--- src/rtl/uart_dac_framer_pkg.sv ---
// Shared constants and parser state encoding
// for the UART-to-DAC sample framer.
package uart_dac_framer_pkg;

  localparam int DAC_W = 12;
  localparam logic [7:0] PKT_HDR = 8'hAA;

  typedef enum logic [1:0] {
    HUNT,
    GOT_HDR,
    GOT_HI,
    GOT_LO
  } pstate_t;

  // HI[7:4] is already known to be zero once we hold only the nibble
  function automatic logic chk_ok(
    input logic [3:0] hi_nib,
    input logic [7:0] lo,
    input logic [7:0] chk
  );
    return chk == ({4'h0, hi_nib} ^ lo);
  endfunction

endpackage

--- src/rtl/uart_dac_framer_fifo.sv ---
// Synchronous show-ahead FIFO; a write into a full FIFO
// is still taken when a read happens in the same cycle.
module sync_fifo #(
  parameter int W  = 12,
  parameter int AW = 4
) (
  input  logic          clk,
  input  logic          rst_n,
  input  logic          wr,
  input  logic [W-1:0]  din,
  input  logic          rd,
  output logic [W-1:0]  dout,
  output logic          full,
  output logic          empty,
  output logic [AW:0]   level
);

  logic [W-1:0]  mem [2**AW];
  logic [AW-1:0] wptr;
  logic [AW-1:0] rptr;
  logic [AW:0]   cnt;
  logic          push;
  logic          pop;

  assign full  = cnt[AW];
  assign empty = (cnt == '0);
  assign level = cnt;
  assign dout  = mem[rptr];
  assign pop   = rd & ~empty;
  assign push  = wr & (~full | pop);

  always_ff @(posedge clk) begin
    if (push) mem[wptr] <= din;
  end

  always_ff @(posedge clk or negedge rst_n) begin
    if (!rst_n) begin
      wptr <= '0;
      rptr <= '0;
      cnt  <= '0;
    end else begin
      if (push) wptr <= wptr + 1'b1;
      if (pop)  rptr <= rptr + 1'b1;
      cnt <= cnt + {{AW{1'b0}}, push}
                 - {{AW{1'b0}}, pop};
    end
  end

endmodule

--- src/rtl/uart_dac_framer.sv ---
// Parses AA/HI/LO/CHK byte packets from the UART and
// paces the 12-bit samples out to the DAC902 bus.
module uart_dac_framer
  import uart_dac_framer_pkg::*;
#(
  parameter int DIV        = 1000,
  parameter int TIMEOUT    = 4095,
  parameter int DEPTH_LOG2 = 4,
  parameter logic [DAC_W-1:0] DAC_INIT = 12'h800
) (
  input  logic                  clk,
  input  logic                  rst_n,
  input  logic [7:0]            rx_data,
  input  logic                  rdsig,
  input  logic                  clr,
  output logic [DAC_W-1:0]      dac_data,
  output logic                  dac_wr,
  output logic [DEPTH_LOG2:0]   level,
  output logic                  pkt_err,
  output logic                  ovf,
  output logic                  udf
);

  localparam int DW = $clog2(DIV);
  localparam int GW = $clog2(TIMEOUT + 1);
  localparam logic [DW-1:0] DIV_LAST = DW'(DIV - 1);
  localparam logic [GW-1:0] TMO_MAX  = GW'(TIMEOUT);

  pstate_t          state;
  logic             rdsig_d;
  logic             stb;
  logic             tmo;
  logic [GW-1:0]    gap;
  logic [3:0]       hi_nib;
  logic [7:0]       lo;
  logic             wr_req;
  logic [DAC_W-1:0] sample;
  logic [DW-1:0]    div_cnt;
  logic             tick;
  logic             pop;
  logic             full;
  logic             empty;
  logic [DAC_W-1:0] head;
  logic             pkt_ev;
  logic             ovf_ev;
  logic             udf_ev;

  assign stb  = rdsig & ~rdsig_d;
  assign tmo  = (state != HUNT) && (gap == TMO_MAX);
  assign tick = (div_cnt == DIV_LAST);
  assign pop  = tick & ~empty;

  always_comb begin
    pkt_ev = tmo;
    if (stb && !tmo) begin
      unique case (1'b1)
        state == GOT_HDR: pkt_ev = (rx_data[7:4] != 4'h0);
        state == GOT_LO:  pkt_ev = !chk_ok(hi_nib, lo, rx_data);
        default:          pkt_ev = 1'b0;
      endcase
    end
  end

  assign ovf_ev = wr_req & full & ~pop;
  assign udf_ev = tick & empty;

  always_ff @(posedge clk or negedge rst_n) begin
    if (!rst_n) begin
      rdsig_d <= 1'b0;
      gap     <= '0;
    end else begin
      rdsig_d <= rdsig;
      if (stb)                gap <= '0;
      else if (gap != TMO_MAX) gap <= gap + 1'b1;
    end
  end

  // Timeout takes priority: a byte landing on that cycle is dropped
  always_ff @(posedge clk or negedge rst_n) begin
    if (!rst_n) begin
      state  <= HUNT;
      hi_nib <= '0;
      lo     <= '0;
      wr_req <= 1'b0;
      sample <= '0;
    end else begin
      wr_req <= 1'b0;
      if (tmo) begin
        state <= HUNT;
      end else if (stb) begin
        unique case (state)
          HUNT: begin
            if (rx_data == PKT_HDR) state <= GOT_HDR;
          end
          GOT_HDR: begin
            hi_nib <= rx_data[3:0];
            state  <= (rx_data[7:4] != 4'h0) ? HUNT : GOT_HI;
          end
          GOT_HI: begin
            lo    <= rx_data;
            state <= GOT_LO;
          end
          GOT_LO: begin
            wr_req <= chk_ok(hi_nib, lo, rx_data);
            sample <= {hi_nib, lo};
            state  <= HUNT;
          end
          default: state <= HUNT;
        endcase
      end
    end
  end

  sync_fifo #(
    .W  (DAC_W),
    .AW (DEPTH_LOG2)
  ) u_fifo (
    .clk   (clk),
    .rst_n (rst_n),
    .wr    (wr_req),
    .din   (sample),
    .rd    (pop),
    .dout  (head),
    .full  (full),
    .empty (empty),
    .level (level)
  );

  always_ff @(posedge clk or negedge rst_n) begin
    if (!rst_n) begin
      div_cnt  <= '0;
      dac_data <= DAC_INIT;
      dac_wr   <= 1'b0;
    end else begin
      div_cnt <= tick ? '0 : div_cnt + 1'b1;
      dac_wr  <= pop;
      if (pop) dac_data <= head;
    end
  end

  // A set event in the same cycle as clr wins
  always_ff @(posedge clk or negedge rst_n) begin
    if (!rst_n) begin
      pkt_err <= 1'b0;
      ovf     <= 1'b0;
      udf     <= 1'b0;
    end else begin
      pkt_err <= pkt_ev | (pkt_err & ~clr);
      ovf     <= ovf_ev | (ovf & ~clr);
      udf     <= udf_ev | (udf & ~clr);
    end
  end

endmodule

--- config.mk ---
export PLATFORM = asap7
export DESIGN_NAME = uart_dac_framer
export DESIGN_NICKNAME = d
export VERILOG_FILES = /design/src/rtl/uart_dac_framer_pkg.sv /design/src/rtl/uart_dac_framer_fifo.sv /design/src/rtl/uart_dac_framer.sv
export SDC_FILE = /design/constraint.sdc
export NUM_CORES = 1
export LEC_CHECK = 0
export BUFFER_PORTS_ARGS = -buffer_cell BUFx2_ASAP7_75t_R
export CAP_MARGIN = 40
export CORE_ASPECT_RATIO = 0.5
export CORE_MARGIN = 0.75
export CORE_UTILIZATION = 52
export CORNER = TC
export CTS_CLUSTER_SIZE = 28
export DETAILED_ROUTE_END_ITERATION = 12
export PLACE_DENSITY = 0.7
export RECOVER_POWER = 50
export SYNTH_ARGS = -nofsm -noshare
export SYNTH_HDL_FRONTEND = slang
export SYNTH_HIERARCHICAL = 1
export SYNTH_MINIMUM_KEEP_SIZE = 0
export SYNTH_SLANG_ARGS = --single-unit
--- constraint.sdc ---
# times in ps, capacitances in fF
create_clock -name clk -period 950 [get_ports clk]
set_input_delay 190 -clock clk [delete_from_list [all_inputs] [get_ports clk]]
set_output_delay 190 -clock clk [all_outputs]
set_load 1 [all_outputs]
Word level (Yosys, flattened, before mapping)
Memories as Yosys holds them, arrays and structs flattened. A register that Yosys moved wholly into a read port is not among the register bits.
Cells that the tools add are included.
W data, S select, Z words.
- register bits after elaboration: 67
- memory bits (writable): 192
- logic and storage cells: 82
- memories: 1
- add/sub/neg operators: 6
- equal/unequal tests: 9
- mux-type cells: 15
- bitwise gates (word level): 21
- reduce and logical (&&, ||, !) cells: 15
- memories (memory ; words ; width ; read ports ; clocked after Yosys merged registers in ; wr ports ; RTL line ; RTL):
    u_fifo.mem ; 16 ; 12 ; 1 ; 1 ; 1 ; uart_dac_framer_fifo.sv:18 ; logic [W-1:0] mem [2**AW];
- operators with widths (cell ; count):
    $mux W12 ; 2
    $add A12 B1 Y12 const B ; 1
    $eq A12 B12 Y1 const B ; 1
    $ne A12 B12 Y1 const B ; 1
    $add A10 B1 Y10 const B ; 1
    $and A1 B1 Y1 ; 10
    $eq A10 B10 Y1 const B ; 1
    $mux W10 ; 1
    $reduce_and A3 Y1 ; 3
    $add A4 B1 Y4 const B ; 2
    $eq A8 B8 Y1 ; 1
    $eq A8 B8 Y1 const B ; 1
    $mux W2 ; 4
    $pmux W2 S4 ; 1
    $xor A4 B8 Y8 ; 1
    $mux W1 ; 6
    $not A1 Y1 ; 6
    $reduce_bool A2 Y1 ; 3
    $add A5 B1 Y5 ; 1
    $logic_not A5 Y1 ; 1
    $sub A5 B1 Y5 ; 1
    $eq A2 B2 Y1 const B ; 2
    $or A1 B1 Y1 ; 4
    $reduce_bool A4 Y1 ; 1
    7 further kinds ; 10

Longest topological paths before layout
Gate-level depths: netlist of the first run.
- word-level depth: 8
- gate-level depth with buffers: 13

By module
Netlist of the first run, hierarchy kept.
- by module, submodules not included (module ; times used ; cells each ; area each (um^2) ; seq. area each (um^2)):
    sync_fifo ; 1 ; 1059 ; 139.239 ; 60.915
    uart_dac_framer ; 1 ; 295 ; 46.058 ; 25.019

Worst setup path before layout of the first run
OpenSTA, ideal clock, no wires.
- path kind: register to register
- start: register div_cnt[0]
- end: register u_fifo.cnt[4] (netlist: u_fifo/level[4])
- setup time: 19.3 ps
- arrival: 451.0 ps
- data required time: 930.7 ps
- path slack: 479.7 ps
- stages on the path, launching flop included: 14
- path buffers: 1
- clock period less this slack: 470.3 ps
- cell sequence: DFFASRHQNx1 > OR3x1 > OR5x1 > NOR3x1 > BUFx2 > INVx1 > OR2x2 > NOR2x1 > AO21x1 > NAND2x1 > FAx1 > AND3x1 > OA21x2 > AO21x1
- cells in the longest elaborated chain, start to end: 7
- RTL lines (element ; RTL line ; RTL):
    from (decl) ; uart_dac_framer.sv:38 ; logic [DW-1:0] div_cnt;
    from (signal assigned) ; uart_dac_framer.sv:135 ; div_cnt <= tick ? '0 : div_cnt + 1'b1;
    $eq A10 B10 Y1 * ; uart_dac_framer.sv:50 ; assign tick = (div_cnt == DIV_LAST);
    $and A1 B1 Y1 * ; uart_dac_framer.sv:51 ; assign pop = tick & ~empty;
    net pop ; uart_dac_framer.sv:40 ; logic pop;
    $and A1 B1 Y1 * ; uart_dac_framer_fifo.sv:29 ; assign pop = rd & ~empty;
    $or A1 B1 Y1 ; uart_dac_framer_fifo.sv:30 ; assign push = wr & (~full | pop);
    $and A1 B1 Y1 ; uart_dac_framer_fifo.sv:30 ;
    $add A5 B1 Y5 ; uart_dac_framer_fifo.sv:44 ; cnt <= cnt + {{AW{1'b0}}, push}
    $sub A5 B1 Y5 * ; uart_dac_framer_fifo.sv:45 ; - {{AW{1'b0}}, pop};
    to (signal assigned) ; uart_dac_framer_fifo.sv:44 ;
    to (decl) ; uart_dac_framer_fifo.sv:21 ; logic [AW:0] cnt;
Mark *: on every way through the listed nets, which the timed path passes. The rest lies on a longest branch.
A chain may end at the register's enable or synchronous reset.

==> flow_summary.toml, run 1 <==
[floorplan]
num_rows = 49
pin_count = 33
dieArea_um2 = 418.7
start_util_pct = 52.50
die_w_um = 28.20
core_um2 = 352.9
die_h_um = 14.85

[worst_hold_path]
worstHoldPathCells = 1
hold_path_end = "u_fifo/mem[5][0]"
hold_class = "reg -> reg"
min_from = "u_fifo/mem[5][0]"

[sta]
tns_ps = 0
setup_slack_ps = 322.8
slew_headroom_pct = -2.088
fmaxAchievable_mhz = 1594
hold_viol_final = 0
fin_crit_sh_pct = 66.02
finalSetupViolCount = 0
skew_ps = 8.531
slew_violations = 38
tightestPinTransition_ps = 326.7
rsz0062_at_grt = "false"
layout_min_cycle_time_ps = 627.2

[clock_network]
root_buffer = "BUFx8"
clk_path_buf_depth = 3
cts-buffers-inserted = 15
cts_tree = "done"
cts.htree.levels = 1
ctsResizeCount = 0
cts_hold_buf = 0
clk_pin_slew_ps = 18
post-cts-setup-buffer-count = 0
insertion_delay_ps = 84
cts_sinks = 271

[route]
routed_wl_um = 3461
m3_length_um = 1631
viasPerCell = 7.708
vias = 11650
dr.first_iter.drc_count = 295
wire_per_inst_um = 2.289
dr.pass1.iters = 4
top_layer_used = "M5"
ant_nets = 0
drc = 0
route.layer.m2.wl_um = 1478
wl_m4_um = 306

[setup_path]
reg2reg_slack_ps = 323
cp-end-kind = "register"
r2r_cells = 8
timing.rr.end = "dac_data[10]"
worstSetupPathType = "reg -> reg"
r2r-start = "u_fifo/rptr[0]"
crit_required_ps = 1025
start_kind = "register"
worstSetupStartpoint = "u_fifo/rptr[0]"
crit_fanout = 82
crit_arrival_ps = 702

[yosys]
yosys.area.top_type = "DFFHQNx1"
yosysUniqueCellTypes = 43
yosysWarnings = 33
synth_top_area_share_pct = 30.21
synth_seq_cells = 271
syn-cell-area_um2 = 185.3
synth_ff_type = "DFFHQNx1"
synthCells = 1354
async_reset_ff_share_pct = 29.15
seq_area_frac_synth_pct = 46.38
syn-mean-instance-area_um2 = 0.1369
synth.area.top_cells = "DFFHQNx1 (30%), DFFASRHQNx1 (16%), AO21x1 (8.6%)"

[final_layout]
area_growth_pct = 3.368
instances_no_fill = 1512
seq_area_um2 = 85.93
n_antenna_cell = 0
n_fill_cell = 1786
final_nets = 1394
multiInputGateArea_um2 = 86.20
finalInstanceArea_um2 = 191.5
drive_gt1_share_pct = 23.33

[run_status]
status = "finished with violations"
violations = "slew limit"

[global_routing]
grt_pass1_wl_um = 5461
grt_pass1_vias = 10700
grt_start_max_net_pins = 83
overflow = 0
track_usage_pct = 9.929

[placed_design]
placed_cell_area_um2 = 187.0
dp_worst_setup_slack_ps = 348.9
placed_cells = 1487
io_buffers = 32
gp_congestion = 0.5469
dpl.hpwl_um = 2237

[power]
pwr_density_cell_nw_per_um2 = 2854
ir_drop_v = 0.001290
p_leak_nw = 182.2

[job]
cap_violations = 0
## cells in the mapped netlist, types with 2 or more instances
cell type	n
DFFHQNx1	192
AO21x1	183
NAND2x1	160
NOR2x1	126
OA21x2	113
INVx1	90
DFFASRHQNx1	79
BUFx2	69
AND2x2	68
AND3x1	39
OA211x2	38
AOI21x1	24
BUFx3	23
XNOR2x2	22
OR4x1	17
OR3x1	16
AO22x1	12
AOI22x1	12
OAI21x1	10
OR2x2	7
OR5x1	7
BUFx6f	6
BUFx4f	5
AND4x1	4
XOR2x2	4
AO222x2	3
AO32x1	3
NOR3x1	3
AND5x2	2
AO33x2	2
OAI22x1	2
TIEHIx1	2
## layout make-up
type / count / area share [%]
inverter: 92 / 2.109
sequential: 271 / 44.87
multi-input combinational: 885 / 45.00
clock inverter: 5 / 0.3045
clock buffer: 20 / 2.588
timing repair buffer: 37 / 1.454
tap: 123 / 1.873
tie: 79 / 1.804
## logic make-up after synthesis
kind of cell	share of synthesized area [%]
other cells	0.04721
flops	46.38
xor+xnor	2.250
fa+ha+maj	0.1102
compound gates	22.15
simple gates	22.14
buf+inv	6.924
## report_power, final
part	total (mW)	internal [mW]	switching (mW)
registers	0.305	0.302	0.00287
clock network	0.226	0.111	0.116
logic	0.0152	0.00699	0.00807
## through the flow
step                      hold WS [ps]  power (mW)  util, %
after CTS                        53.39      0.5497    54.56
after global routing             54.30      0.5583    54.27
after floorplan                  50.56      0.3265        -
after global placement           52.16      0.3303    52.74
final                            52.98      0.5467    54.27
after detailed placement         53.43      0.3311    52.99
## critical path, stage by stage, from the launching register on
cell and delay, ps:
DFFASRHQNx1 61, BUFx6f 52, INVx1 169, BUFx2 125, NAND2x1 17, OA211x2 44, OR4x1 45, AO222x2 44
AO21x1 24
## state kept, by name, indices dropped and copies added (netlist names), 2 cells and up
| register | flops |
|---|---|
| u_fifo/rptr | 4 |
| u_fifo/level | 5 |
| lo | 8 |
| hi_nib | 4 |
| sample | 12 |
| gap | 12 |
| dac_data | 12 |
| u_fifo/mem | 192 |
| u_fifo/wptr | 4 |
| div_cnt | 10 |
| state | 2 |
## metal layers
metal,GRT usage [%],vias to the layer above
M6,0,0
M3,19.59,575
M7,0,-
M1,-,4465
M2,25.37,6555
M5,0.9275,0
M4,2.426,59
## cell usage in the layout (no fill, tap or decap), types with 4 or more instances in the layout
cell,synthesis,final
BUFx2,69,37
OA21x2,113,113
OAI21x1,10,10
NOR2x1,126,126
AOI21x1,24,24
OR4x1,17,17
AND2x2,68,68
AO21x1,183,183
TIEHIx1,2,79
NAND2x1,160,161
BUFx16f,0,12
DFFHQNx1,192,192
AND3x1,39,40
INVx1,90,92
DFFASRHQNx1,79,79
AOI22x1,12,12
OR5x1,7,7
XOR2x2,4,4
XNOR2x2,22,22
AND4x1,4,4
AO22x1,12,12
OR3x1,16,16
OR2x2,7,7
OA211x2,38,38
## worst max path at each step
stage | to | slack [ps]
2_1_floorplan | u_fifo/level[4] | 480
6_report | dac_data[10] | 323
4_1_cts | u_fifo/mem[8][8] | 341
3_5_place_dp | u_fifo/mem[8][8] | 349
3_3_place_gp | u_fifo/mem[8][9] | 364
5_1_grt | dac_data[6] | 302
Power figures use the tool's default switching activity.
==> run 2, diff against run 1 <==
Settings changed: ABC_AREA set to 1.
Clock period 950 ps to 651 ps, I/O delays scaled along.
==> run 2 against run 1 <==
The flow now finishes without violations. Critical path depth is 3 higher. Critical path type unchanged. Sequential cell count stayed put. Global-route usage is 0.12 points lower. Synthesized area is 9.3% higher. Synthesized cell count is 6.8% higher. Power is 100% higher. Cell count is 6.4% higher. Worst setup slack worse by 190 ps. Via count is 5.5% higher. Clock power is 55% higher.
==> flow_summary.toml, run 2 <==
[run_status]
status = "finished, final reports clean"

[yosys]
syn-cell-area_um2 = 202.5
synth_ff_type = "DFFHQNx1"
yosys.area.top_type = "DFFHQNx1"
synth_top_area_share_pct = 27.65
synthCells = 1446
async_reset_ff_share_pct = 29.15
synth.most_common_cell = "OAI21x1"
synth.area.top_cells = "DFFHQNx1 (28%), DFFASRHQNx1 (15%), OAI21x1 (12%)"
yosysWarnings = 33
ys_top_cells_by_count = "OAI21x1 (207), DFFHQNx1 (192), NAND2x1 (181), AO21x1 (121), NOR2x1 (120)"
yosysUniqueCellTypes = 37
syn-mean-instance-area_um2 = 0.1401
synth_seq_cells = 271
seq_area_frac_synth_pct = 42.43

[route]
vias = 12300
dr.pass1.iters = 3
route.layer.m2.wl_um = 1543
wire_per_inst_um = 2.276
dr.first_iter.drc_count = 292
wl_m4_um = 271
drc = 0
m3_length_um = 1797
routed_wl_um = 3662
viasPerCell = 7.644
ant_nets = 0

[setup_path]
worstSetupPathType = "reg -> reg"
timing.rr.end = "u_fifo/level[4]"
r2r-start = "div_cnt[0]"
cp-end-kind = "register"
reg2reg_slack_ps = 135
crit_end = "u_fifo/level[4]"
worstSetupStartpoint = "div_cnt[0]"
crit_arrival_ps = 581
crit_required_ps = 716
start_kind = "register"
crit_fanout = 28
r2r_cells = 11

[clock_network]
cts.htree.levels = 1
cts_sinks = 271
cts_tree = "done"
insertion_delay_ps = 86
clk_pin_slew_ps = 20
ctsResizeCount = 0
clk_path_buf_depth = 3
root_buffer = "BUFx8"
post-cts-setup-buffer-count = 0
cts-buffers-inserted = 15
cts_hold_buf = 0

[floorplan]
core_um2 = 383.7
start_util_pct = 52.78
pin_count = 33
num_rows = 51
dieArea_um2 = 454.5
die_h_um = 15.45
die_w_um = 29.41

[sta]
tightestPinTransition_ps = 248.5
rsz0062_at_grt = "false"
finalSetupViolCount = 0
fmaxAchievable_mhz = 1939
fin_crit_sh_pct = 79.21
layout_min_cycle_time_ps = 515.7
slew_headroom_pct = 22.35
timing.hold.ws_ps = 44.11
hold_viol_final = 0
slew_violations = 0
tns_ps = 0
skew_ps = 8.803

[global_routing]
overflow = 0
track_usage_pct = 9.808
grt_start_max_net_pins = 81
grt_pass1_wl_um = 5824
grt_pass1_vias = 11300

[final_layout]
n_antenna_cell = 0
drive_gt1_share_pct = 15.26
area_growth_pct = 2.290
finalInstanceArea_um2 = 207.2
postLayoutCoreUtil_pct = 53.99
largest-register = "u_fifo/mem"
instances_no_fill = 1609
largest_reg_flops = 192
final_nets = 1485
final_common_cell = "OAI21x1"
layout_common_cells = "OAI21x1 (207), DFFHQNx1 (192), NAND2x1 (182), NOR2x1 (121), AO21x1 (121)"

[worst_hold_path]
hold_class = "in -> reg"

[power]
ir_drop_v = 0.002452
pwr_density_cell_nw_per_um2 = 5274
p_leak_nw = 191.2

[placed_design]
dpl.hpwl_um = 2365
placed_cells = 1583
placed_cell_area_um2 = 201.9
gp_congestion = 0.5414
io_buffers = 32

[job]
cap_violations = 0
-- run 2: cell types whose count changed in the layout (fill, tap and decap cells not counted), moves of 20 or more --
cell / previous run / this run
OA211x2: 38 / 0
NAND2x1: 161 / 182
AOI21x1: 24 / 52
AO21x1: 183 / 121
NAND2x2: 0 / 22
INVx1: 92 / 112
OA21x2: 113 / 68
AND2x2: 68 / 10
OAI21x1: 10 / 207
XOR2x2: 4 / 27
NAND3x1: 0 / 28
-- run 2: layer usage --
metal | part of all wire, % | track usage, %
M2 | 42 | 24.59
M3 | 49 | 20.30
M4 | 7.4 | 1.633
M5 | 1.4 | 0.9389
M6 | 0 | 0
M7 | 0 | 0
-- run 2: how the worst min path moves through the flow --
stage / depth (start not counted) / from / end
after floorplan: 1 / u_fifo/mem[5][7] / u_fifo/mem[5][7]
after global placement: 1 / u_fifo/mem[4][11] / u_fifo/mem[4][11]
after detailed placement: 1 / u_fifo/mem[5][7] / u_fifo/mem[5][7]
after CTS: 1 / rdsig / rdsig_d
after global routing: 1 / rdsig / rdsig_d
final: 1 / rdsig / rdsig_d
-- run 2: cell type report --
class | instances | area (µm²)
clock inverter | 4 | 0.3937
inverter | 115 | 5.088
tie | 79 | 3.455
tap | 128 | 3.732
clock buffer | 22 | 5.497
sequential | 271 | 85.93
fill | 1901 | 176.5
multi-input combinational | 937 | 98.72
timing repair buffer | 53 | 4.330
-- run 2: critical path, cell delays in order, from the launching register on --
cell         delay [ps]
DFFASRHQNx1          72
NOR2x1               28
AND3x1               34
AND3x1               42
AND2x2               30
BUFx2                73
OAI21x1              54
XOR2x2               45
OR2x2                26
FAx1                 34
AND3x1               31
OA22x2               23
-- run 2: cell families (layout without fill, tap and decap cells) --
kind of cell               after synthesis  in the layout  share of synthesized area [%]
AOI/OAI and AO/OA                      474            474                          25.66
DFF                                    271            271                          42.43
adders and majority gates                1              1                         0.1008
xor gates and xnor gates                30             30                          2.376
and+or+nand+nor                        432            432                          20.73
buffers and inverters                  236            194                          8.661
other                                    2             79                        0.04320
-- run 2: power breakdown --
group / internal, mW / total (mW) / switching (mW)
registers: 0.488 / 0.505 / 0.0173
clock network: 0.179 / 0.351 / 0.172
logic: 0.0687 / 0.237 / 0.168
total: 0.735 / 1.09 / 0.357
-- run 2: per-stage QoR --
stage | power (mW) | worst slack [ps]
global route | 1.123 | 118.5
CTS | 1.099 | 169.4
detailed placement | 0.7592 | 174.8
floorplan | 0.7456 | 196.0
finish | 1.093 | 135.3
global placement | 0.7553 | 178.1
==> run 3, diff against run 2 <==
Clock period 651 ps to 520 ps, I/O delays scaled along.
==> run 3 against run 2 <==
Critical path depth down 1. Power up 26%. Cell count up 0.37%. Via count down 3.1%. Sequential power up 25%. Clock skew up 0.46 ps. Core utilization up 0.19 points. Global-route usage down 0.21 points. Wire length down 3.1%. Count of clock-buffer cells in the layout unchanged. Cell area up 0.35%. Sequential share of layout area down 0.15 points. Largest cell class unchanged.
==> flow_summary.toml, run 3 (synthesis gave the netlist of run 2 again) <==
[floorplan]
pin_count = 33
num_rows = 51
die_h_um = 15.45
start_util_pct = 52.78
dieArea_um2 = 454.5
die_w_um = 29.41
core_um2 = 383.7

[sta]
tns_ps = 0
slew_headroom_pct = 28.02
tightestPinTransition_ps = 230.3
timing.hold.ws_ps = 22.45
layout_min_cycle_time_ps = 446.3
finalSetupViolCount = 0
fmaxAchievable_mhz = 2241
slew_violations = 0
skew_ps = 9.266
fin_crit_sh_pct = 85.82
hold_viol_final = 0
rsz0062_at_grt = "false"

[placed_design]
gp_congestion = 0.5535
io_buffers = 32
dpl.hpwl_um = 2359

[clock_network]
post-cts-setup-buffer-count = 0
insertion_delay_ps = 84
cts_hold_buf = 0
cts.htree.levels = 1
cts-buffers-inserted = 15
ctsResizeCount = 0
clk_pin_slew_ps = 17
cts_tree = "done"
clk_path_buf_depth = 3
root_buffer = "BUFx8"
cts_sinks = 271

[setup_path]
reg2reg_slack_ps = 74
cp_top_family = "simple AND/OR/NAND/NOR gates"
cp_num_buf_inv = 1
crit_arrival_ps = 511
crit_fanout = 24
cp_slowest_cell = "DFFASRHQNx1"
max_stage_delay_ps = 72
path_common_cell = "AND3x1"
crit_required_ps = 585
worstSetupPathType = "reg -> reg"
crit_path_cell_trace = "NOR2x1 > AND3x1 > AND3x1 > AND2x2 > OA21x2 > AND3x1 > AND3x1 > BUFx3 > NAND2x1 > OAI21x1"
start_kind = "register"
cp-end-kind = "register"

[final_layout]
final_common_cell = "OAI21x1"
layout_common_cells = "OAI21x1 (207), DFFHQNx1 (192), NAND2x1 (182), NOR2x1 (121), AO21x1 (121)"
seq_area_um2 = 85.93
largest_reg_flops = 192
postLayoutCoreUtil_pct = 54.18
final_nets = 1492
largest-register = "u_fifo/mem"
multiInputGateArea_um2 = 98.84
drive_gt1_share_pct = 15.60
area_growth_pct = 2.650
n_fill_cell = 1876
n_antenna_cell = 0

[route]
dr.pass1.iters = 4
wire_per_inst_um = 2.198
vias = 11920
viasPerCell = 7.378
dr.first_iter.drc_count = 274
routed_wl_um = 3549
ant_nets = 0
drc = 0

[power]
p_leak_nw = 192.2
p_total_mw = 1.371
pwr_density_cell_nw_per_um2 = 6597
ir_drop_v = 0.002756

[global_routing]
grt_start_max_net_pins = 81
track_usage_pct = 9.595
grt_pass1_vias = 11250
grt_pass1_wl_um = 5711
overflow = 0

[job]
cap_violations = 0

[worst_hold_path]
hold_class = "in -> reg"

[run_status]
status = "finished, final reports clean"
-- run 3: cell types whose count changed in the layout (fill, tap and decap cells not counted), moves of 2 or more --
cell / before / now
AND2x2: 10 / 8
AND2x4: 0 / 2
BUFx2: 38 / 41
BUFx3: 12 / 20
BUFx6f: 4 / 1
BUFx8: 6 / 3
-- run 3: where the power goes --
group	total (mW)	leakage, nW	switching (mW)	internal (mW)
sequential	0.632	52.6	0.0216	0.611
combinational	0.300	131	0.214	0.0861
clock	0.439	8.92	0.211	0.228
total	1.37	192	0.446	0.925
-- run 3: worst register-to-register path, delay by kind of cell (launching register included) --
kind | cells | stage delay [ps]
compound gates | 2 | 55
buf+inv | 1 | 51
flops | 1 | 72
simple gates | 7 | 252
-- run 3: path summary, 6_finish.rpt --
check / from / endpoint / depth (start not counted)
worst max register to register: div_cnt[0] / u_fifo/mem[2][4] / 10
min in group asynchronous: rst_n / u_fifo/level[3] / 1
worst min-delay path: rdsig / rdsig_d / 1
worst min register to register: u_fifo/mem[10][0] / u_fifo/mem[10][0] / 1
max in group asynchronous: rst_n / hi_nib[0] / 2
worst max-delay path: div_cnt[0] / u_fifo/mem[2][4] / 10
-- run 3: final cells by class --
class	instances	area share [%]
clock inverters	3	0.2385
inverters	115	2.448
multi-input cells	937	47.55
tie cells	79	1.662
flip-flops and latches	271	41.34
well taps	128	1.795
clock buffers	22	2.693
repair buffers	60	2.279
-- run 3: per-layer routing --
metal  wire length, µm  vias to the layer above  part of all wire (%)  GRT usage, %
M1                   -                     4696                     -             -
M2                1493                     6696                    42         23.83
M3                1733                      477                    49         19.67
M4                 269                       46                   7.6         1.981
M5                  52                        0                   1.5         1.019
M6                   0                        0                     0             0
M7                   0                        -                     0             0
-- run 3: stage by stage --
stage	cells	setup WS (ps)	cell area, µm²
6_report	1615	73.72	207.9
5_1_grt	1615	61.07	207.9
4_1_cts	1615	80.75	208.2
3_5_place_dp	1590	83.00	202.1
3_3_place_gp	1590	92.91	202.1
2_1_floorplan	1523	65.02	205.9
